### config.mk
export PLATFORM = ihp-sg13g2
export DESIGN_NAME = mem_lock_arbiter_flat
export DESIGN_NICKNAME = d
export VERILOG_FILES = /design/src/rtl/mem_lock_arbiter_if.sv /design/src/rtl/mem_lock_arbiter.sv /design/src/flat_wrapper.sv
export SDC_FILE = /design/constraint.sdc
export NUM_CORES = 1
export LEC_CHECK = 0
export BUFFER_PORTS_ARGS = -buffer_cell sg13g2_buf_2
export CAP_MARGIN = 20
export CORE_UTILIZATION = 27
export CTS_CLUSTER_SIZE = 5
export DETAILED_ROUTE_END_ITERATION = 7
export PLACE_DENSITY = 0.56
export SLEW_MARGIN = 15
export SYNTH_ARGS = -nofsm -noshare
export SYNTH_HDL_FRONTEND = slang
export SYNTH_SLANG_ARGS = --single-unit
### constraint.sdc
create_clock -name clk -period 9.3 [get_ports clk]
set_input_delay 1.86 -clock clk [delete_from_list [all_inputs] [get_ports clk]]
set_output_delay 1.86 -clock clk [all_outputs]
set_load 0.005 [all_outputs]
### src/rtl/mem_lock_arbiter_if.sv
// Bundle of the SIC memory lock/request signals shared between the
// requesting memory sub-SICs, the data memory and the lock arbiter.
interface mem_lock_arbiter_if #(
    parameter int NUM_SICS = 4,
    parameter int ID_WIDTH = 6
);
    logic [ID_WIDTH-1:0]          head_id;
    logic [NUM_SICS-1:0]          req;
    logic [NUM_SICS*ID_WIDTH-1:0] req_issue_id;
    logic [NUM_SICS-1:0]          release_lock;
    logic [NUM_SICS*30-1:0]       req_addr;
    logic [NUM_SICS*32-1:0]       req_wdata;
    logic [NUM_SICS-1:0]          req_wen;
    logic [NUM_SICS-1:0]          grant;
    logic [31:0]                  rdata;
    logic [29:0]                  mem_addr;
    logic [31:0]                  mem_wdata;
    logic                         mem_wen;
    logic [31:0]                  mem_rdata;
    logic                         locked;

    // Requester/memory side: drives requests and memory read data.
    modport master (
        output head_id, req, req_issue_id, release_lock, req_addr,
               req_wdata, req_wen, mem_rdata,
        input  grant, rdata, mem_addr, mem_wdata, mem_wen, locked
    );

    // Arbiter side.
    modport slave (
        input  head_id, req, req_issue_id, release_lock, req_addr,
               req_wdata, req_wen, mem_rdata,
        output grant, rdata, mem_addr, mem_wdata, mem_wen, locked
    );
endinterface

### src/rtl/mem_lock_arbiter.sv
// Lock arbiter for the shared data-memory port. Grants the lock to the
// oldest requester by issue-ID age (relative to head_id), holds it until the
// owner releases or drops its request, and hands it off with no bubble.
module mem_lock_arbiter #(
    parameter int  NUM_SICS = 4,
    parameter int  ID_WIDTH = 6,
    localparam int OWNER_W  = (NUM_SICS > 1) ? $clog2(NUM_SICS) : 1
) (
    input logic              clk,
    input logic              rst_n,
    mem_lock_arbiter_if.slave io_bus
);
    typedef enum logic {S_IDLE, S_LOCKED} state_t;

    state_t               r_state;
    logic [OWNER_W-1:0]   r_owner;

    logic [NUM_SICS*ID_WIDTH-1:0] w_keys;
    logic [NUM_SICS-1:0]          w_mask_excl;
    logic [OWNER_W:0]             w_pick_all;
    logic [OWNER_W:0]             w_pick_excl;
    logic                         w_owner_req;
    logic                         w_free;
    logic                         w_locked;

    // Returns {found, index} of the set mask bit with the smallest age key;
    // strict compare keeps the lowest index on ties.
    function automatic logic [OWNER_W:0] pick_oldest(
        input logic [NUM_SICS-1:0]          mask,
        input logic [NUM_SICS*ID_WIDTH-1:0] keys
    );
        logic               found;
        logic [OWNER_W-1:0] idx;
        logic [ID_WIDTH-1:0] best;
        found = 1'b0;
        idx   = '0;
        best  = '0;
        for (int i = 0; i < NUM_SICS; i++) begin
            if (mask[i] && (!found || keys[i*ID_WIDTH +: ID_WIDTH] < best)) begin
                found = 1'b1;
                best  = keys[i*ID_WIDTH +: ID_WIDTH];
                idx   = OWNER_W'(i);
            end
        end
        return {found, idx};
    endfunction

    // Age keys (modular distance from head), winners and the free condition.
    always_comb begin
        w_keys = '0;
        for (int i = 0; i < NUM_SICS; i++) begin
            w_keys[i*ID_WIDTH +: ID_WIDTH] =
                io_bus.req_issue_id[i*ID_WIDTH +: ID_WIDTH] - io_bus.head_id;
        end
        w_mask_excl = io_bus.req & ~(NUM_SICS'(1) << r_owner);
        w_pick_all  = pick_oldest(io_bus.req, w_keys);
        w_pick_excl = pick_oldest(w_mask_excl, w_keys);
        w_locked    = (r_state == S_LOCKED);
        w_owner_req = io_bus.req[r_owner];
        w_free      = w_locked && (io_bus.release_lock[r_owner] || !w_owner_req);
    end

    // Lock FSM: arbitrate in IDLE, hold while locked, hand off on free.
    always_ff @(posedge clk or negedge rst_n) begin
        if (!rst_n) begin
            r_state <= S_IDLE;
            r_owner <= '0;
        end else begin
            case (r_state)
                S_IDLE: begin
                    if (w_pick_all[OWNER_W]) begin
                        r_owner <= w_pick_all[OWNER_W-1:0];
                        r_state <= S_LOCKED;
                    end
                end
                S_LOCKED: begin
                    if (w_free) begin
                        if (w_pick_excl[OWNER_W]) begin
                            r_owner <= w_pick_excl[OWNER_W-1:0];
                        end else begin
                            r_state <= S_IDLE;
                        end
                    end
                end
                default: r_state <= S_IDLE;
            endcase
        end
    end

    // Grant follows the owner's request only while the lock is held.
    always_comb begin
        io_bus.grant = '0;
        if (w_locked) begin
            io_bus.grant[r_owner] = w_owner_req;
        end
    end

    // Memory port always mirrors the owner; writes gated by lock and request.
    assign io_bus.mem_addr  = io_bus.req_addr[int'(r_owner)*30 +: 30];
    assign io_bus.mem_wdata = io_bus.req_wdata[int'(r_owner)*32 +: 32];
    assign io_bus.mem_wen   = w_locked & w_owner_req & io_bus.req_wen[r_owner];
    assign io_bus.rdata     = io_bus.mem_rdata;
    assign io_bus.locked    = w_locked;

endmodule
### src/flat_wrapper.sv
// flat-port wrapper written by rule: the top's interface ports become plain ports
module mem_lock_arbiter_flat 
#(
    parameter int  NUM_SICS = 4,
    parameter int  ID_WIDTH = 6,
    localparam int OWNER_W  = (NUM_SICS > 1) ? $clog2(NUM_SICS) : 1
)
  (clk, rst_n, io_bus_head_id, io_bus_req, io_bus_req_issue_id, io_bus_release_lock, io_bus_req_addr, io_bus_req_wdata, io_bus_req_wen, io_bus_mem_rdata, io_bus_grant, io_bus_rdata, io_bus_mem_addr, io_bus_mem_wdata, io_bus_mem_wen, io_bus_locked);
  mem_lock_arbiter_if #(.NUM_SICS(NUM_SICS), .ID_WIDTH(ID_WIDTH)) io_bus_i ();
  input logic clk;
  input logic rst_n;
  input wire logic [$bits(io_bus_i.head_id)-1:0] io_bus_head_id;
  input wire logic [$bits(io_bus_i.req)-1:0] io_bus_req;
  input wire logic [$bits(io_bus_i.req_issue_id)-1:0] io_bus_req_issue_id;
  input wire logic [$bits(io_bus_i.release_lock)-1:0] io_bus_release_lock;
  input wire logic [$bits(io_bus_i.req_addr)-1:0] io_bus_req_addr;
  input wire logic [$bits(io_bus_i.req_wdata)-1:0] io_bus_req_wdata;
  input wire logic [$bits(io_bus_i.req_wen)-1:0] io_bus_req_wen;
  input wire logic [$bits(io_bus_i.mem_rdata)-1:0] io_bus_mem_rdata;
  output wire logic [$bits(io_bus_i.grant)-1:0] io_bus_grant;
  output wire logic [$bits(io_bus_i.rdata)-1:0] io_bus_rdata;
  output wire logic [$bits(io_bus_i.mem_addr)-1:0] io_bus_mem_addr;
  output wire logic [$bits(io_bus_i.mem_wdata)-1:0] io_bus_mem_wdata;
  output wire logic [$bits(io_bus_i.mem_wen)-1:0] io_bus_mem_wen;
  output wire logic [$bits(io_bus_i.locked)-1:0] io_bus_locked;
  assign io_bus_i.head_id = io_bus_head_id;
  assign io_bus_i.req = io_bus_req;
  assign io_bus_i.req_issue_id = io_bus_req_issue_id;
  assign io_bus_i.release_lock = io_bus_release_lock;
  assign io_bus_i.req_addr = io_bus_req_addr;
  assign io_bus_i.req_wdata = io_bus_req_wdata;
  assign io_bus_i.req_wen = io_bus_req_wen;
  assign io_bus_i.mem_rdata = io_bus_mem_rdata;
  assign io_bus_grant = io_bus_i.grant;
  assign io_bus_rdata = io_bus_i.rdata;
  assign io_bus_mem_addr = io_bus_i.mem_addr;
  assign io_bus_mem_wdata = io_bus_i.mem_wdata;
  assign io_bus_mem_wen = io_bus_i.mem_wen;
  assign io_bus_locked = io_bus_i.locked;
  mem_lock_arbiter #(.NUM_SICS(NUM_SICS), .ID_WIDTH(ID_WIDTH)) u_core (.clk(clk), .rst_n(rst_n), .io_bus(io_bus_i));
endmodule
### ihp-sg13g2_excerpts/config.mk
# Some lines of ihp-sg13g2/config.mk
# A value set with ?= is a default, which the design's own settings replace.
export DONT_USE_CELLS += \
sg13g2_lgcp_1 \
sg13g2_sighold \
sg13g2_slgcp_1 \
sg13g2_dfrbp_2
export IO_PLACER_V ?= Metal2
export IO_PLACER_H ?= Metal3
export CORE_MARGIN ?= 17.5
export PLACE_DENSITY ?= 0.65
export MIN_ROUTING_LAYER    ?= Metal2
export MAX_ROUTING_LAYER    ?= Metal5
### ihp-sg13g2_excerpts/tech.lef
# Some lines of ihp-sg13g2/lef/sg13g2_tech.lef
LAYER Metal2
  TYPE ROUTING ;
  DIRECTION VERTICAL ;
  PITCH 0.48 ;
  WIDTH 0.20 ;
END Metal2
LAYER Metal3
  TYPE ROUTING ;
  DIRECTION HORIZONTAL ;
  PITCH 0.42 ;
  WIDTH 0.20 ;
END Metal3
LAYER Metal4
  TYPE ROUTING ;
  DIRECTION VERTICAL ;
  PITCH 0.48 ;
  WIDTH 0.20 ;
END Metal4
LAYER Metal5
  TYPE ROUTING ;
  DIRECTION HORIZONTAL ;
  PITCH 0.42 ;
  WIDTH 0.20 ;
END Metal5
# Some lines of ihp-sg13g2/lef/sg13g2_stdcell.lef
SITE CoreSite
  CLASS CORE ;
  SIZE 0.48 BY 3.78 ;
END CoreSite
### ihp-sg13g2_excerpts/setRC.tcl
# Some lines of ihp-sg13g2/setRC.tcl
# kohm/um and pF/um, for estimates until the routed wires are extracted.
set_layer_rc -layer Metal2 -resistance 2.53519E-03 -capacitance 1.69121E-04
set_layer_rc -layer Metal3 -resistance 1.54329E-03 -capacitance 1.82832E-04
set_layer_rc -layer Metal4 -resistance 6.31424E-04 -capacitance 1.66454E-04
set_layer_rc -layer Metal5 -resistance 6.84051E-04 -capacitance 8.57431E-05
set_wire_rc -signal -resistance 2.07259E-03 -capacitance 1.73072E-04
set_wire_rc -clock -resistance 2.48603E-03 -capacitance 1.44812E-04
### ihp-sg13g2_excerpts/cells.lib
/* An excerpt, not the whole library; the values are those that the flow read. It holds, for a
   selection of cell families, the type with the most instances after synthesis (run 1). It also
   covers part of the worst setup path after synthesis (run 1). Delay tables are given for some arcs
   of that path, cut to the rows and columns near its slews and loads. Where several tables fit an
   arc's edges, the slowest sets its delay; tables that set no delay on this path are left out.
   Other cells, attributes and tables are omitted. */
/* ihp-sg13g2/lib/sg13g2_stdcell_typ_1p20V_25C.lib */
library (sg13g2_stdcell_typ_1p20V_25C) {
  delay_model : table_lookup;
  capacitive_load_unit (1,pf);
  leakage_power_unit : "1pW";
  time_unit : "1ns";
  voltage_unit : "1V";
  nom_temperature : 25;
  nom_voltage : 1.2;
  operating_conditions (sg13g2_stdcell_typ_1p20V_25C) {
    process : 1;
    temperature : 25;
    voltage : 1.2;
  }
  lu_table_template (TIMING_DELAY_7x7ds1) {
    variable_1 : input_net_transition;
    variable_2 : total_output_net_capacitance;
  }
  cell (sg13g2_a221oi_1) {
    area : 14.5152;
    pin (Y) {
      direction : "output";
      function : "!((A1*A2)+(B1*B2)+C1)";
      max_capacitance : 0.3;
      timing () {
        related_pin : "B1";
        timing_sense : negative_unate;
        timing_type : combinational;
        when : "(A1 * !A2 * B2 * !C1)";
        cell_rise (TIMING_DELAY_7x7ds1) {
          index_1 ("0.0186, 0.0966");
          index_2 ("0.001, 0.0234, 0.039");
          values ( \
            "0.0954356, 0.296232, 0.433787", \
            "0.122105, 0.32595, 0.464102" \
          );
        }
      }
    }
    pin (A1) {
      direction : "input";
      capacitance : 0.00296655;
    }
    pin (A2) {
      direction : "input";
      capacitance : 0.00300247;
    }
    pin (B1) {
      direction : "input";
      capacitance : 0.00292453;
    }
    pin (B2) {
      direction : "input";
      capacitance : 0.00302059;
    }
    pin (C1) {
      direction : "input";
      capacitance : 0.0028559;
    }
  }
  cell (sg13g2_buf_1) {
    area : 7.2576;
    cell_leakage_power : 110.317;
    pin (X) {
      direction : "output";
      function : "A";
      max_capacitance : 0.3;
    }
    pin (A) {
      direction : "input";
      capacitance : 0.00226339;
    }
  }
  cell (sg13g2_buf_4) {
    area : 14.5152;
    pin (X) {
      direction : "output";
      function : "A";
      max_capacitance : 1.2;
      timing () {
        related_pin : "A";
        timing_sense : positive_unate;
        timing_type : combinational;
        cell_rise (TIMING_DELAY_7x7ds1) {
          index_1 ("0.0186, 0.0966, 0.174, 0.3294");
          index_2 ("0.001, 0.0936");
          values ( \
            "0.0708627, 0.146472", \
            "0.112562, 0.189354", \
            "0.142069, 0.221334", \
            "0.186016, 0.270647" \
          );
        }
      }
    }
    pin (A) {
      direction : "input";
      capacitance : 0.00370215;
    }
  }
  cell (sg13g2_mux4_1) {
    area : 38.1024;
    cell_leakage_power : 464.975;
    pin (X) {
      direction : "output";
      function : "(A0*(!S0*!S1))+(A1*(S0*!S1))+(A2*(!S0*S1))+(A3*(S0*S1))";
      max_capacitance : 0.3;
    }
    pin (A0) {
      direction : "input";
      capacitance : 0.0027824;
    }
    pin (A1) {
      direction : "input";
      capacitance : 0.00275974;
    }
    pin (A2) {
      direction : "input";
      capacitance : 0.00278105;
    }
    pin (A3) {
      direction : "input";
      capacitance : 0.00284281;
    }
    pin (S0) {
      direction : "input";
      capacitance : 0.00824878;
    }
    pin (S1) {
      direction : "input";
      capacitance : 0.00501805;
    }
  }
  cell (sg13g2_nand2_1) {
    area : 7.2576;
    cell_leakage_power : 81.2456;
    pin (Y) {
      direction : "output";
      function : "!(A*B)";
      max_capacitance : 0.3;
    }
    pin (A) {
      direction : "input";
      capacitance : 0.00288593;
    }
    pin (B) {
      direction : "input";
      capacitance : 0.00297812;
    }
  }
  cell (sg13g2_nand2b_2) {
    area : 14.5152;
    pin (Y) {
      direction : "output";
      function : "!(!A_N*B)";
      max_capacitance : 0.6;
      timing () {
        related_pin : "A_N";
        timing_sense : positive_unate;
        timing_type : combinational;
        cell_fall (TIMING_DELAY_7x7ds1) {
          index_1 ("0.0186, 0.0966");
          index_2 ("0.001, 0.0468, 0.078");
          values ( \
            "0.0842136, 0.188233, 0.254974", \
            "0.122387, 0.226631, 0.293458" \
          );
        }
      }
    }
    pin (A_N) {
      direction : "input";
      capacitance : 0.00219968;
    }
    pin (B) {
      direction : "input";
      capacitance : 0.00561566;
    }
  }
  cell (sg13g2_o21ai_1) {
    area : 9.072;
    cell_leakage_power : 126.64;
    pin (Y) {
      direction : "output";
      function : "!((A1+A2)*B1)";
      max_capacitance : 0.3;
      timing () {
        related_pin : "A2";
        timing_sense : negative_unate;
        timing_type : combinational;
        cell_rise (TIMING_DELAY_7x7ds1) {
          index_1 ("0.0186, 0.0966");
          index_2 ("0.001, 0.0234");
          values ( \
            "0.0584838, 0.216364", \
            "0.0878974, 0.251992" \
          );
        }
      }
    }
    pin (A1) {
      direction : "input";
      capacitance : 0.00337155;
    }
    pin (A2) {
      direction : "input";
      capacitance : 0.0033406;
    }
    pin (B1) {
      direction : "input";
      capacitance : 0.00320963;
    }
  }
  cell (sg13g2_or3_1) {
    area : 12.7008;
    pin (X) {
      direction : "output";
      function : "(A+B+C)";
      max_capacitance : 0.3;
      timing () {
        related_pin : "A";
        timing_sense : positive_unate;
        timing_type : combinational;
        cell_fall (TIMING_DELAY_7x7ds1) {
          index_1 ("0.0186, 0.0966");
          index_2 ("0.001, 0.0234");
          values ( \
            "0.132965, 0.207909", \
            "0.159973, 0.235072" \
          );
        }
      }
    }
    pin (A) {
      direction : "input";
      capacitance : 0.00259423;
    }
    pin (B) {
      direction : "input";
      capacitance : 0.00252763;
    }
    pin (C) {
      direction : "input";
      capacitance : 0.00240308;
    }
  }
}
* Yosys cells after proc, flatten, opt, wreduce, memory -nomap -nowiden *
Index checks and enable logic that the tools add are counted.
W data, S select, Z words.

storage, ports and cells
  register bits = 3
  bits in writable memories = 0
  bits of input ports = 324
  output and inout bits = 100
  word-level logic and storage cells = 87
  ROM bits = 0
  memories kept = 0
  bits in latches = 0

operators by class
  bitwise logic cells = 6
  reductions and logical operators = 23
  div/mod/pow operators = 0
  add/subtract/negate cells = 4
  shift-type cells = 3
  order comparisons = 8
  muxes and demuxes = 37
  equality and inequality tests = 3
  $mul = 1

operators by type and width
  kind                   number
  $shiftx A128 B8 Y32    1
  $shiftx A120 B32 Y30   1
  $lt A6 B6 Y1           6
  $mux W6                6
  $sub A6 B6 Y6          4
  $mux W1                17
  $mux W2                7
  $and A4 B4 Y4          2
  $logic_and A1 B1 Y1    8
  $logic_not A1 Y1       7
  $logic_or A1 B1 Y1     7
  $bmux W1 S2            3
  $mul A2 B4 Y6 const B  1
  $mux W4                1
  $ne A2 B2 Y1 const B   2
  $not A4 Y4             1
  $pmux W2 S2            1
  $shl A1 B2 Y4 const A  1
  $lt A2 B3 Y1 const B   1
  $reduce_and A3 Y1      1
  $and A1 B1 Y1          2
  $demux W1 S2           1
  $ge A2 B1 Y1 const B   1
  $ne A2 B1 Y1 const B   1
  other kinds (2)        2

* Longest topological paths before layout *
Gate-level depths: netlist (run 1).

  depth after elaboration = 19
  depth in mapped cells = 22
  mapped depth without buffers = 18

* Least setup slack after synthesis (run 1) *
Ideal clock, no wire load.

  path type = input to register
  start point = in io_bus_req_issue_id[0]
  end point = reg u_core.r_owner[0]
  cell stages on the path = 22
  setup time = 139 ps
  required time = 9,161 ps
  arrival time = 4,343 ps
  path buffers = 4
  setup slack = 4,818 ps
  cell sequence = buf_8 -> nand2b_2 -> a221oi_1 -> nor3_2 -> o21ai_1 -> a21oi_1 -> xnor2_1 -> or2_1 -> buf_4 -> a21oi_1 -> a21o_2 -> buf_8 -> mux2_1 -> nand2b_1 -> a221oi_1 -> a221oi_1 -> buf_4 -> mux2_1 -> nor2_1 -> or3_1 -> a221oi_1 -> a221oi_1

on the way
  longest elaborated chain between the ends = 17
  elaborated cells on any way between the ends = 48
  classes of those cells = 1 x add/sub; 6 x order compare; 2 x eq/ne; 22 x mux; 17 x reduce/logical

ends and longest elaborated chain
  element                                           RTL line                source
  start: declaration                                flat_wrapper.sv:14      input wire logic [$bits(io_bus_i.req_issue_id)-1:0] io_bus_req_issue_id;
  $sub A6 B6 Y6 (*)                                 mem_lock_arbiter.sv:53  io_bus.req_issue_id[i*ID_WIDTH +: ID_WIDTH] - io_bus.head_id;
  $mux W6                                           mem_lock_arbiter.sv:39  if (mask[i] && (!found || keys[i*ID_WIDTH +: ID_WIDTH] < best)) begin
  $lt A6 B6 Y1                                      mem_lock_arbiter.sv:39
  $logic_or A1 B1 Y1                                mem_lock_arbiter.sv:39
  $logic_and A1 B1 Y1                               mem_lock_arbiter.sv:39
  $mux W6 or $mux W1 (tied branches)                mem_lock_arbiter.sv:39
  $lt A6 B6 Y1 or $logic_not A1 Y1 (tied branches)  mem_lock_arbiter.sv:39
  $logic_or A1 B1 Y1                                mem_lock_arbiter.sv:39
  $logic_and A1 B1 Y1                               mem_lock_arbiter.sv:39
  $mux W6 or $mux W1 (tied branches)                mem_lock_arbiter.sv:39
  $lt A6 B6 Y1 or $logic_not A1 Y1 (tied branches)  mem_lock_arbiter.sv:39
  $logic_or A1 B1 Y1                                mem_lock_arbiter.sv:39
  $logic_and A1 B1 Y1                               mem_lock_arbiter.sv:39
  $mux W2                                           mem_lock_arbiter.sv:39
  $mux W2                                           mem_lock_arbiter.sv:78  if (w_pick_excl[OWNER_W]) begin
  $mux W2                                           mem_lock_arbiter.sv:77  if (w_free) begin
  $pmux W2 S2                                       mem_lock_arbiter.sv:69  case (r_state)
  end signal: assignment                            mem_lock_arbiter.sv:72  r_owner <= w_pick_all[OWNER_W-1:0];
  end signal: assignment                            mem_lock_arbiter.sv:79  r_owner <= w_pick_excl[OWNER_W-1:0];
  end: declaration                                  mem_lock_arbiter.sv:16  logic [OWNER_W-1:0] r_owner;

Mark *: on every way between the ends. The rest lies on a longest branch, timed or not. The select of a mux whose other input is x is not followed.
A chain may end at the register's enable or synchronous reset.

* Worst setup path in the final report (run 1) *
  start point = in io_bus_head_id[0]
  end point = reg u_core.r_owner[0]

on the way
  longest elaborated chain between the ends = 17
  elaborated cells on any way between the ends = 51
  classes of those cells = 4 x add/sub; 6 x order compare; 2 x eq/ne; 22 x mux; 17 x reduce/logical

ends and longest elaborated chain
  element                                           RTL line                source
  start: declaration                                flat_wrapper.sv:12      input wire logic [$bits(io_bus_i.head_id)-1:0] io_bus_head_id;
  $sub A6 B6 Y6                                     mem_lock_arbiter.sv:53
  $mux W6                                           mem_lock_arbiter.sv:39
  $lt A6 B6 Y1                                      mem_lock_arbiter.sv:39
  $logic_or A1 B1 Y1                                mem_lock_arbiter.sv:39
  $logic_and A1 B1 Y1                               mem_lock_arbiter.sv:39
  $mux W6 or $mux W1 (tied branches)                mem_lock_arbiter.sv:39
  $lt A6 B6 Y1 or $logic_not A1 Y1 (tied branches)  mem_lock_arbiter.sv:39
  $logic_or A1 B1 Y1                                mem_lock_arbiter.sv:39
  $logic_and A1 B1 Y1                               mem_lock_arbiter.sv:39
  $mux W6 or $mux W1 (tied branches)                mem_lock_arbiter.sv:39
  $lt A6 B6 Y1 or $logic_not A1 Y1 (tied branches)  mem_lock_arbiter.sv:39
  $logic_or A1 B1 Y1                                mem_lock_arbiter.sv:39
  $logic_and A1 B1 Y1                               mem_lock_arbiter.sv:39
  $mux W2                                           mem_lock_arbiter.sv:39
  $mux W2                                           mem_lock_arbiter.sv:78
  $mux W2                                           mem_lock_arbiter.sv:77
  $pmux W2 S2                                       mem_lock_arbiter.sv:69

Parallel ways exist; a longest one is shown, timed or not. The select of a mux whose other input is x is not followed.

* The excerpt's cells in the synthesized netlist (run 1) *
instances and area
  library cell                   number  area of all instances (um^2)
  mux4_1                         65      2,476.7
  buf_1                          58      420.9
  o21ai_1                        51      462.7
  nand2_1                        47      341.1
  a221oi_1                       17      246.8
  buf_4                          9       130.6
  or3_1                          5       63.5
  nand2b_2                       2       29.0
  types not in the excerpt (31)  324     3,442.8
  all cells                      578     7,614.1

* Slew, load and delay along the worst setup path after synthesis (run 1) *
Ideal clock, no wire load.

start of the path
  path type = input to register
  input arrival = 1.8600 ns

arc by arc
  library cell  arc       edge in and out  input slew (ns)  fanout  output load (pF)  arc delay (ns)
  buf_8         A to X    fall to fall     0.0000           7       0.0200            0.0608
  nand2b_2      A_N to Y  fall to fall     0.0225           5       0.0170            0.1225
  a221oi_1      B1 to Y   fall to rise     0.0656           3       0.0118            0.2090
  nor3_2        B to Y    rise to fall     0.2150           4       0.0114            0.0966
  o21ai_1       A2 to Y   fall to rise     0.0649           1       0.0031            0.0910
  a21oi_1       A2 to Y   rise to fall     0.0739           1       0.0056            0.0847
  xnor2_1       A to Y    fall to rise     0.0578           7       0.0205            0.1852
  or2_1         B to X    rise to rise     0.1985           1       0.0039            0.1211
  buf_4         A to X    rise to rise     0.0332           5       0.0150            0.0901
  a21oi_1       A2 to Y   rise to fall     0.0330           1       0.0027            0.0563
  a21o_2        B1 to X   fall to fall     0.0678           3       0.0165            0.1635
  buf_8         A to X    fall to fall     0.0509           10      0.0360            0.0908
  mux2_1        S to X    fall to fall     0.0300           1       0.0029            0.1183
  nand2b_1      B to Y    fall to rise     0.0362           1       0.0029            0.0379
  a221oi_1      C1 to Y   rise to fall     0.0300           1       0.0030            0.0336
  a221oi_1      B2 to Y   fall to rise     0.0735           2       0.0090            0.1990
  buf_4         A to X    rise to rise     0.1815           10      0.0367            0.1749
  mux2_1        S to X    rise to rise     0.0591           1       0.0030            0.1040
  nor2_1        B to Y    rise to fall     0.0360           1       0.0026            0.0307
  or3_1         A to X    fall to fall     0.0484           1       0.0030            0.1499
  a221oi_1      A1 to Y   fall to rise     0.0345           2       0.0060            0.1578
  a221oi_1      A1 to Y   rise to fall     0.1457           1       0.0014            0.1050

end of the path
  arrival time = 4.3429 ns
  required time = 9.1608 ns
  setup slack = 4.8179 ns

==> impl_metrics.toml, run 1 <==
[synthesis]
syn_nets = 902
ys.warnings.count = 1
netlist_area_um2 = 7615
synthMuxAreaShare = 0.3517
synth_cell_type_count = 39
synth_compound_area_frac = 0.2020
synthTopCellsByArea = "mux4_1 (33%), o21ai_1 (6.1%), buf_1 (5.5%)"
ys.flop_type = "dfrbpq_1"
synthesis.instances = 578
synth_top_area_cell = "mux4_1"
synth.avg_cell_area_um2 = 13.17
synth-seq-cells = 3
synth_xor_area_frac = 0.07816
ys_seq_area_frac = 0.01930
synth_comb_area_leader = "multiplexers"
synth_top_area_share = 0.3253
synthSimpleGateAreaFrac = 0.2300

[global_route]
grt_overflow = 0
grt-busiest-layer = "Metal2"
grt_use_metal2 = 0.2502
grt_max_degree = 9
grtUsageTotal = 0.1129
gr-usage-metal4 = 0.007467
antenna_found_initial = 0
grt_pass1_wl_um = 50260
grt_pass1_vias = 6078
grt.metal3_usage = 0.1922

[clock_network]
numClockSinks = 3
clockBufferDepth = 2
clk_latency_ns = 0.12
hold_buffers = 0
cts_tree = "done"
root_buffer = "buf_8"
cts_setup_buffers = 0
cts-resized-gates = 0
htree_levels = 1
cts_buffers = 3
clkTransAtPathRegs_ns = 0.02

[route]
wl_um = 36660
drt_pass1_iterations = 5
vias_per_cell = 6.460
routedWlPerCell_um = 40.55
ant_nets = 0
drt_iter0_markers = 359
drc_errors = 0
vias = 5840

[setup_path]
cp.arrival_ns = 5.15
end_kind = "flip-flop"
crit_type = "input pin to flip-flop"
cp.required_ns = 9.28
cp_max_fo = 8
reg2reg_from = "u_core.r_owner[0]"
r2r_slack_ns = 6.22
r2r_end = "u_core.r_owner[0]"
cp-start-kind = "input pin"
r2r_cells = 16

[timing]
skew_ns = 0.0005677
min_period_ns = 5.179
whs_ns = 0.6011
rsz0062_at_grt = "no"
period_share = 0.5569
hold_viol = 0
maxSlewViolCount = 0
worst_pin_slew_ns = 0.3968
max-slew-margin-rel = 0.8417
drv_fanout = 0
fmax_ghz = 0.1931
setup_violations = 0
tns_ns = 0

[finish]
final_common_cell = "buf_2"
fin_area_um2 = 10530
drive_above_1_share = 0.4137
layout_common_cells = "buf_2 (359), mux4_1 (65), o21ai_1 (51)"
final_cell_count_no_fill = 904
area_growth_pct = 38.22
nFillCells = 1885
nets = 1229
fin_util = 0.3778
diodes = 0

[die]
io-pin-count = 424
dieHeight_um = 202.9
num_rows = 44
start_util = 0.2733
taps = 0
die_area_um2 = 41180
core_um2 = 27860
die_w_um = 202.9

[placed_design]
gp_congestion = 0.7334
placed_cell_area_um2 = 10450
io_buffer_count = 359
dp_hpwl_um = 33720
placed_cells = 900

[min_path]
min_to = "u_core.io_bus.locked"
hp-start = "u_core.r_owner[0]"
hp-class = "flip-flop to flip-flop"
hold_depth = 3

[run_status]
status = "completed"

[power_and_ir_drop]
power.density_nw_per_um2 = 86.78
ir_drop_mv = 1.064
power.leakage_uw = 1.135

[run]
cap_violations = 0
==> worst max path at each step <==
stage                              to  slack [ns]  cells after the start                   start
finish              u_core.r_owner[0]        4.12                     22       io_bus_head_id[0]
global route        u_core.r_owner[0]        3.77                     22       io_bus_head_id[0]
CTS                 u_core.r_owner[0]        4.17                     22       io_bus_head_id[0]
detailed placement  u_core.r_owner[0]        4.05                     22       io_bus_head_id[0]
global placement    u_core.r_owner[0]        4.12                     22       io_bus_head_id[0]
floorplan           u_core.r_owner[0]        4.82                     22  io_bus_req_issue_id[0]
==> cells by family (layout without fill, tap and decap cells) <==
family                    after synthesis  after routing
DFF                                     3              3
buffers and inverters                 112            438
muxes                                  76             76
AOI/OAI and AO/OA                     148            148
xor gates and xnor gates               41             41
and+or+nand+nor                       198            198
==> sequential cells by signal, indices dropped and copies added, names as in the netlist <==
register / cells
u_core.io_bus.locked: 1
u_core.r_owner: 2
==> report_power, final <==
part / switching [µW] / internal [µW]
sequential: 7.09 / 26.2
clock: 6.17 / 23.9
combinational: 379 / 470
total: 392 / 520
==> critical path: stages <==
cell,delay [ns]
buf_2,0.07
buf_1,0.16
nand2b_2,0.12
a221oi_1,0.26
nor3_2,0.12
o21ai_1,0.11
a21oi_1,0.09
xnor2_1,0.26
or2_1,0.20
a21oi_1,0.09
a21o_2,0.20
buf_1,0.17
mux2_1,0.16
nand2b_1,0.04
a221oi_1,0.04
a221oi_1,0.34
buf_1,0.23
nand2_1,0.08
o21ai_1,0.08
a22oi_1,0.11
a221oi_1,0.23
a221oi_1,0.13
==> per-layer routing <==
metal,routed length [µm],vias to the layer above,part of all wire
Metal4,1297,16,0.035
Metal3,17380,154,0.47
Metal1,-,2843,-
Metal2,17370,2827,0.47
Metal5,611,-,0.017
==> metrics by stage <==
stage | setup slack (ns) | total power, µW
2_1_floorplan | 4.818 | 607.9
3_3_place_gp | 4.117 | 877.0
3_5_place_dp | 4.047 | 875.7
4_1_cts | 4.166 | 908.5
5_1_grt | 3.769 | 967.5
6_report | 4.121 | 913.4
==> layout make-up <==
type	count	area, µm²	share of cell area
Multi-Input combinational cell	463	6563	0.6235
Timing Repair Buffer	398	3540	0.3363
Inverter	36	199.6	0.01896
Sequential cell	3	147.0	0.01396
Clock buffer	3	70.76	0.006723
Clock inverter	1	5.443	0.0005172
==> synth_stat cells, types with 3 or more instances <==
cell type,number
nand2b_1,13
buf_8,5
xor2_1,12
inv_1,34
xnor2_1,29
nor2_1,46
a21oi_1,41
o21ai_1,51
dfrbpq_1,3
buf_1,58
a21o_1,12
buf_2,4
and2_1,11
a221oi_1,17
mux4_1,65
nor3_1,16
mux2_1,10
nand3b_1,6
or2_1,5
or3_1,5
nand4_1,8
nor2b_1,12
and3_1,4
nand3_1,14
a22oi_1,24
nand2_1,47
buf_4,9
Power figures use the tool's default switching activity.
==> run 2: changes to the inputs <==
- ABC_AREA: unset -> 1
- PLACE_DENSITY: 0.56 -> 0.63
- clock period: 9.3 -> 4.2 ns (I/O delays scaled with it)
==> run 2 against run 1 <==
Compared with the run above:
- total power is 81% higher
- critical path type unchanged
- sequential share of layout area increased by 0.24 points
- largest power group unchanged
- highest routed layer unchanged
- non-clock buffer count increased by 8
- critical endpoint is now u_core.r_owner[1]
- design area down 15%
- count of clock-buffer cells in the layout unchanged
- clock power grew 120%
- die area shrank 18%
- setup slack worse by 3.6 ns
==> impl_metrics.toml, run 2 <==
[synthesis]
synth.avg_cell_area_um2 = 9.572
ys.warnings.count = 1
ys_seq_area_frac = 0.02463
synth_commonest_cells = "nand2_1 (137), a22oi_1 (133), buf_1 (62)"
synthTopCellsByArea = "a22oi_1 (24%), nand2_1 (17%), nand2_2 (9.7%)"
syn_nets = 948
ys.flop_type = "dfrbpq_1"
synth_cell_type_count = 25
netlist_area_um2 = 5973
synth.most_common_cell = "nand2_1"
synth_top_area_cell = "a22oi_1"
synth_top_area_share = 0.2418
synth-seq-cells = 3
synthesis.instances = 624

[finish]
largest_reg_flops = 2
area_growth_pct = 50.43
drive_above_1_share = 0.4559
diodes = 0
final_common_cell = "buf_2"
layout_common_cells = "buf_2 (359), nand2_1 (137), a22oi_1 (133)"
regMostFlops = "u_core.r_owner"
nets = 1288

[clock_network]
clkTransAtPathRegs_ns = 0.02
clk_latency_ns = 0.12
cts_setup_buffers = 0
numClockSinks = 3
cts-resized-gates = 0
htree_levels = 1
cts_tree = "done"
root_buffer = "buf_8"
hold_buffers = 0
cts_buffers = 3
clockBufferDepth = 2

[timing]
skew_ns = 0.0007752
fmax_ghz = 0.2714
min_period_ns = 3.685
setup_slack_ns = 0.5153
maxSlewViolCount = 0
setup_violations = 0
hold_viol = 0
drv_fanout = 0
tns_ns = 0
worst_pin_slew_ns = 0.3526
max-slew-margin-rel = 0.8594
period_share = 0.8773
rsz0062_at_grt = "no"

[route]
wl_metal3_um = 13760
drt_iter0_markers = 404
drt_pass1_iterations = 5
wl_metal4_um = 1615
top_layer_used = "Metal5"
wl_um = 28940
vias_per_cell = 5.708
routedWlPerCell_um = 30.06
drc_errors = 0
ant_nets = 0
vias = 5497
metal2_length_um = 13550

[setup_path]
critPathMaxStageDelay_ns = 0.21
cp.arrival_ns = 3.69
r2r_cells = 28
cp.required_ns = 4.20
cp_max_fo = 8
cp-start-kind = "input pin"
cpMaxStageDelayCell = "o21ai_1"
end_kind = "flip-flop"
crit_top_cell = "nand2_2"
crit_type = "input pin to flip-flop"

[die]
start_util = 0.2804
dieHeight_um = 183.7
die_w_um = 183.7
core_um2 = 21300
die_area_um2 = 33760
num_rows = 38
taps = 0
io-pin-count = 424

[power_and_ir_drop]
p_int_uw = 754.7
fin_total_pwr_uw = 1658
p_sw_frac = 0.5442
power.leakage_uw = 0.8202
power_frac_clock = 0.041
ir_drop_mv = 4.740
power_frac_seq = 0.043
power.density_nw_per_um2 = 184.5
p_comb_frac = 0.916
p_switching_uw = 902.2

[run]
cap_violations = 0

[global_route]
grt_pass1_vias = 5168
antenna_found_initial = 0
grtUsageTotal = 0.1049
grt_overflow = 0
grt_pass1_wl_um = 39640
grt_max_degree = 9

[placed_design]
dp_hpwl_um = 26580
dpl_worst_slack_ns = 0.4257
io_buffer_count = 359
gp_congestion = 0.6284

[min_path]
hp-class = "flip-flop to flip-flop"
hold_depth = 2

[run_status]
status = "completed"
==> run 2: cell types whose count changed after synthesis, moves of 19 or more <==
cell | previous run | this run
a22oi_1 | 24 | 133
nand2_1 | 47 | 137
mux4_1 | 65 | 0
nand2_2 | 1 | 53
o21ai_1 | 51 | 9
a21oi_1 | 41 | 22
==> run 2: cells by family (layout without fill, tap and decap cells) <==
family | Yosys count | after routing | synth area share
AND/OR/NAND/NOR | 299 | 299 | 0.4235
AO/OA/AOI/OAI | 171 | 171 | 0.3056
buffers and inverters | 111 | 450 | 0.1490
XOR/XNOR | 40 | 40 | 0.09729
flip-flops | 3 | 3 | 0.02463
==> run 2: per-layer routing <==
| metal | up-vias | GRT usage |
|---|---|---|
| Metal5 | - | 0 |
| Metal3 | 200 | 0.1705 |
| Metal2 | 2515 | 0.2525 |
| Metal4 | 6 | 0.005578 |
| Metal1 | 2776 | - |
==> run 2: power groups by stage <==
| stage | sequential [µW] | clock (µW) | combinational [µW] |
|---|---|---|---|
| final | 71.9 | 67.7 | 1520 |
| after global routing | 73.7 | 70.0 | 1670 |
| after CTS | 72.0 | 67.6 | 1510 |
| after detailed placement | 72.2 | 0 | 1500 |
| after global placement | 71.6 | 0 | 1510 |
| after floorplan | 66.3 | 0 | 860 |
==> run 2: worst paths after layout <==
path,from,to,slack [ns]
min,u_core.r_owner[1],u_core.r_owner[1],0.34
min reg2reg,u_core.r_owner[1],u_core.r_owner[1],0.34
max reg2reg,u_core.r_owner[0],u_core.r_owner[1],1.66
min in group asynchronous,rst_n,u_core.r_owner[0],0.91
max in group asynchronous,rst_n,u_core.io_bus.locked,3.27
max,io_bus_head_id[0],u_core.r_owner[1],0.52
==> run 2: worst max-delay path: cells and delay by family <==
family | cells | cell delay [ns]
AO/OA/AOI/OAI | 5 | 0.55
buffers and inverters | 3 | 0.47
AND/OR/NAND/NOR | 27 | 1.84
==> run 2: stage by stage <==
step	cells	utilization	cell area (µm²)	hold slack (ns)
2_1_floorplan	624	-	5973	0.3105
3_3_place_gp	959	0.4182	8909	0.3338
3_5_place_dp	959	0.4182	8909	0.3333
4_1_cts	963	0.4217	8985	0.3402
5_1_grt	963	0.4217	8985	0.3663
6_report	963	0.4217	8985	0.3369
==> run 2: final cells by class <==
class | instances | area [µm²]
inverters | 40 | 226.8
clock buffers | 3 | 70.76
fillers | 1444 | 12320
repair buffers | 406 | 3598
clock inverters | 1 | 5.443
multi-input cells | 510 | 4937
flip-flops and latches | 3 | 147.0
==> run 3: changes to the inputs <==
- CORE_ASPECT_RATIO: unset -> 0.5
==> run 3 against run 2 <==
Compared with the run above:
- global-route usage shrank 0.12 points
- routed wire length shrank 1.9%
- sequential share of layout area is essentially flat
- sequential power grew 2%
- clock power is essentially flat
- non-clock buffer count grew 1
- critical path type unchanged
- largest cell class unchanged
==> impl_metrics.toml, run 3 (same netlist as run 2, synthesis figures left out) <==
[finish]
layout_common_cells = "buf_2 (359), nand2_1 (137), a22oi_1 (133)"
final_cell_count_no_fill = 964
area_growth_pct = 50.55
final_common_cell = "buf_2"
diodes = 0
largest_reg_flops = 2
drive_above_1_share = 0.4554
regMostFlops = "u_core.r_owner"
nets = 1289

[timing]
setup_violations = 0
max-slew-margin-rel = 0.8643
worst_pin_slew_ns = 0.3404
rsz0062_at_grt = "no"
drv_fanout = 0
tns_ns = 0
maxSlewViolCount = 0
min_period_ns = 3.772
skew_ns = 0.001392
period_share = 0.8980
fmax_ghz = 0.2651
hold_viol = 0

[setup_path]
cp.required_ns = 4.20
cpMaxStageDelayCell = "buf_1"
crit_top_cell = "nand2_2"
cp.arrival_ns = 3.77
crit_type = "input pin to flip-flop"
end_kind = "flip-flop"
critPathMaxStageDelay_ns = 0.18
cp-start-kind = "input pin"
cp_max_fo = 8

[placed_design]
dp_hpwl_um = 25820
gp_congestion = 0.7043
placed_cells = 960
io_buffer_count = 359

[global_route]
grt_overflow = 0
grtUsageTotal = 0.1037
grt_pass1_vias = 5741
antenna_found_initial = 0
grt_max_degree = 9
grt_pass1_wl_um = 41570

[power_and_ir_drop]
p_int_uw = 755.6
p_sw_frac = 0.5443
power.leakage_uw = 0.8243
power.density_nw_per_um2 = 184.6
p_switching_uw = 903.6
ir_drop_mv = 5.749
p_comb_frac = 0.915
power_frac_seq = 0.044
power_frac_clock = 0.041

[run_status]
status = "completed"

[clock_network]
hold_buffers = 0
htree_levels = 1
cts_tree = "done"
clkTransAtPathRegs_ns = 0.02
cts_buffers = 3
clockBufferDepth = 2
clk_latency_ns = 0.12
cts_setup_buffers = 0
root_buffer = "buf_8"
cts-resized-gates = 0
numClockSinks = 3

[route]
drt_iter0_markers = 279
vias_per_cell = 5.717
routedWlPerCell_um = 29.45
drt_pass1_iterations = 4
wl_um = 28390
drc_errors = 0
vias = 5511
ant_nets = 0

[die]
num_rows = 27
start_util = 0.2790
dieHeight_um = 140.2
die_area_um2 = 34390
die_w_um = 245.3
io-pin-count = 424
core_um2 = 21410
taps = 0

[run]
cap_violations = 0

[min_path]
hp-class = "flip-flop to flip-flop"
-- run 3: changes by cell type in the layout (fill, tap and decap cells not counted) --
cell,before,now
buf_1,47,48
-- run 3: layout make-up --
| cell class | count | area [µm²] |
|---|---|---|
| fillers | 1468 | 12420 |
| multi-input cells | 510 | 4937 |
| repair buffers | 407 | 3605 |
| inverters | 40 | 226.8 |
| flip-flops and latches | 3 | 147.0 |
| clock buffers | 3 | 70.76 |
| clock inverters | 1 | 5.443 |
-- run 3: critical path, delay by kind of cell --
kind,cells,cell delay (ns)
AO/OA/AOI/OAI,3,0.23
buffers and inverters,4,0.57
AND/OR/NAND/NOR,32,2.10
-- run 3: power groups by stage --
stage	clock network (µW)	registers, µW	logic [µW]
2_1_floorplan	0	66.3	860
3_3_place_gp	0	72.0	1500
3_5_place_dp	0	73.5	1500
4_1_cts	67.3	73.4	1510
5_1_grt	70.5	75.3	1680
6_report	67.5	73.2	1520
-- run 3: per-layer routing --
metal,GRT usage,routed length (µm),part of all wire,vias to the layer above
Metal2,0.2518,14790,0.52,2558
Metal1,-,-,-,2786
Metal3,0.1720,12770,0.45,163
Metal4,0.0007835,819,0.029,4
Metal5,0,13,0.00046,-
-- run 3: through the flow --
step                      worst slack, ns  instance area [µm²]  utilization  total power, µW  hold WS (ns)
after floorplan                     1.143                 5973            -            926.5        0.3105
after global placement             0.4571                 8916       0.4165             1567        0.3349
after detailed placement           0.3601                 8916       0.4165             1578        0.3434
after CTS                          0.4667                 8992       0.4200             1651        0.3491
after global routing               0.1415                 8992       0.4200             1827        0.3819
final                              0.4282                 8992       0.4200             1660        0.3501
-- run 3: final timing paths --
path | start | end | slack (ns) | depth (start not counted)
max in group asynchronous | rst_n | u_core.r_owner[1] | 3.26 | 1
setup / recovery | io_bus_head_id[1] | u_core.r_owner[1] | 0.43 | 39
min in group asynchronous | rst_n | u_core.r_owner[0] | 0.91 | 1
hold reg to reg | u_core.r_owner[0] | u_core.r_owner[0] | 0.35 | 2
hold / removal | u_core.r_owner[0] | u_core.r_owner[0] | 0.35 | 2
setup reg to reg | u_core.r_owner[1] | u_core.r_owner[1] | 1.51 | 28
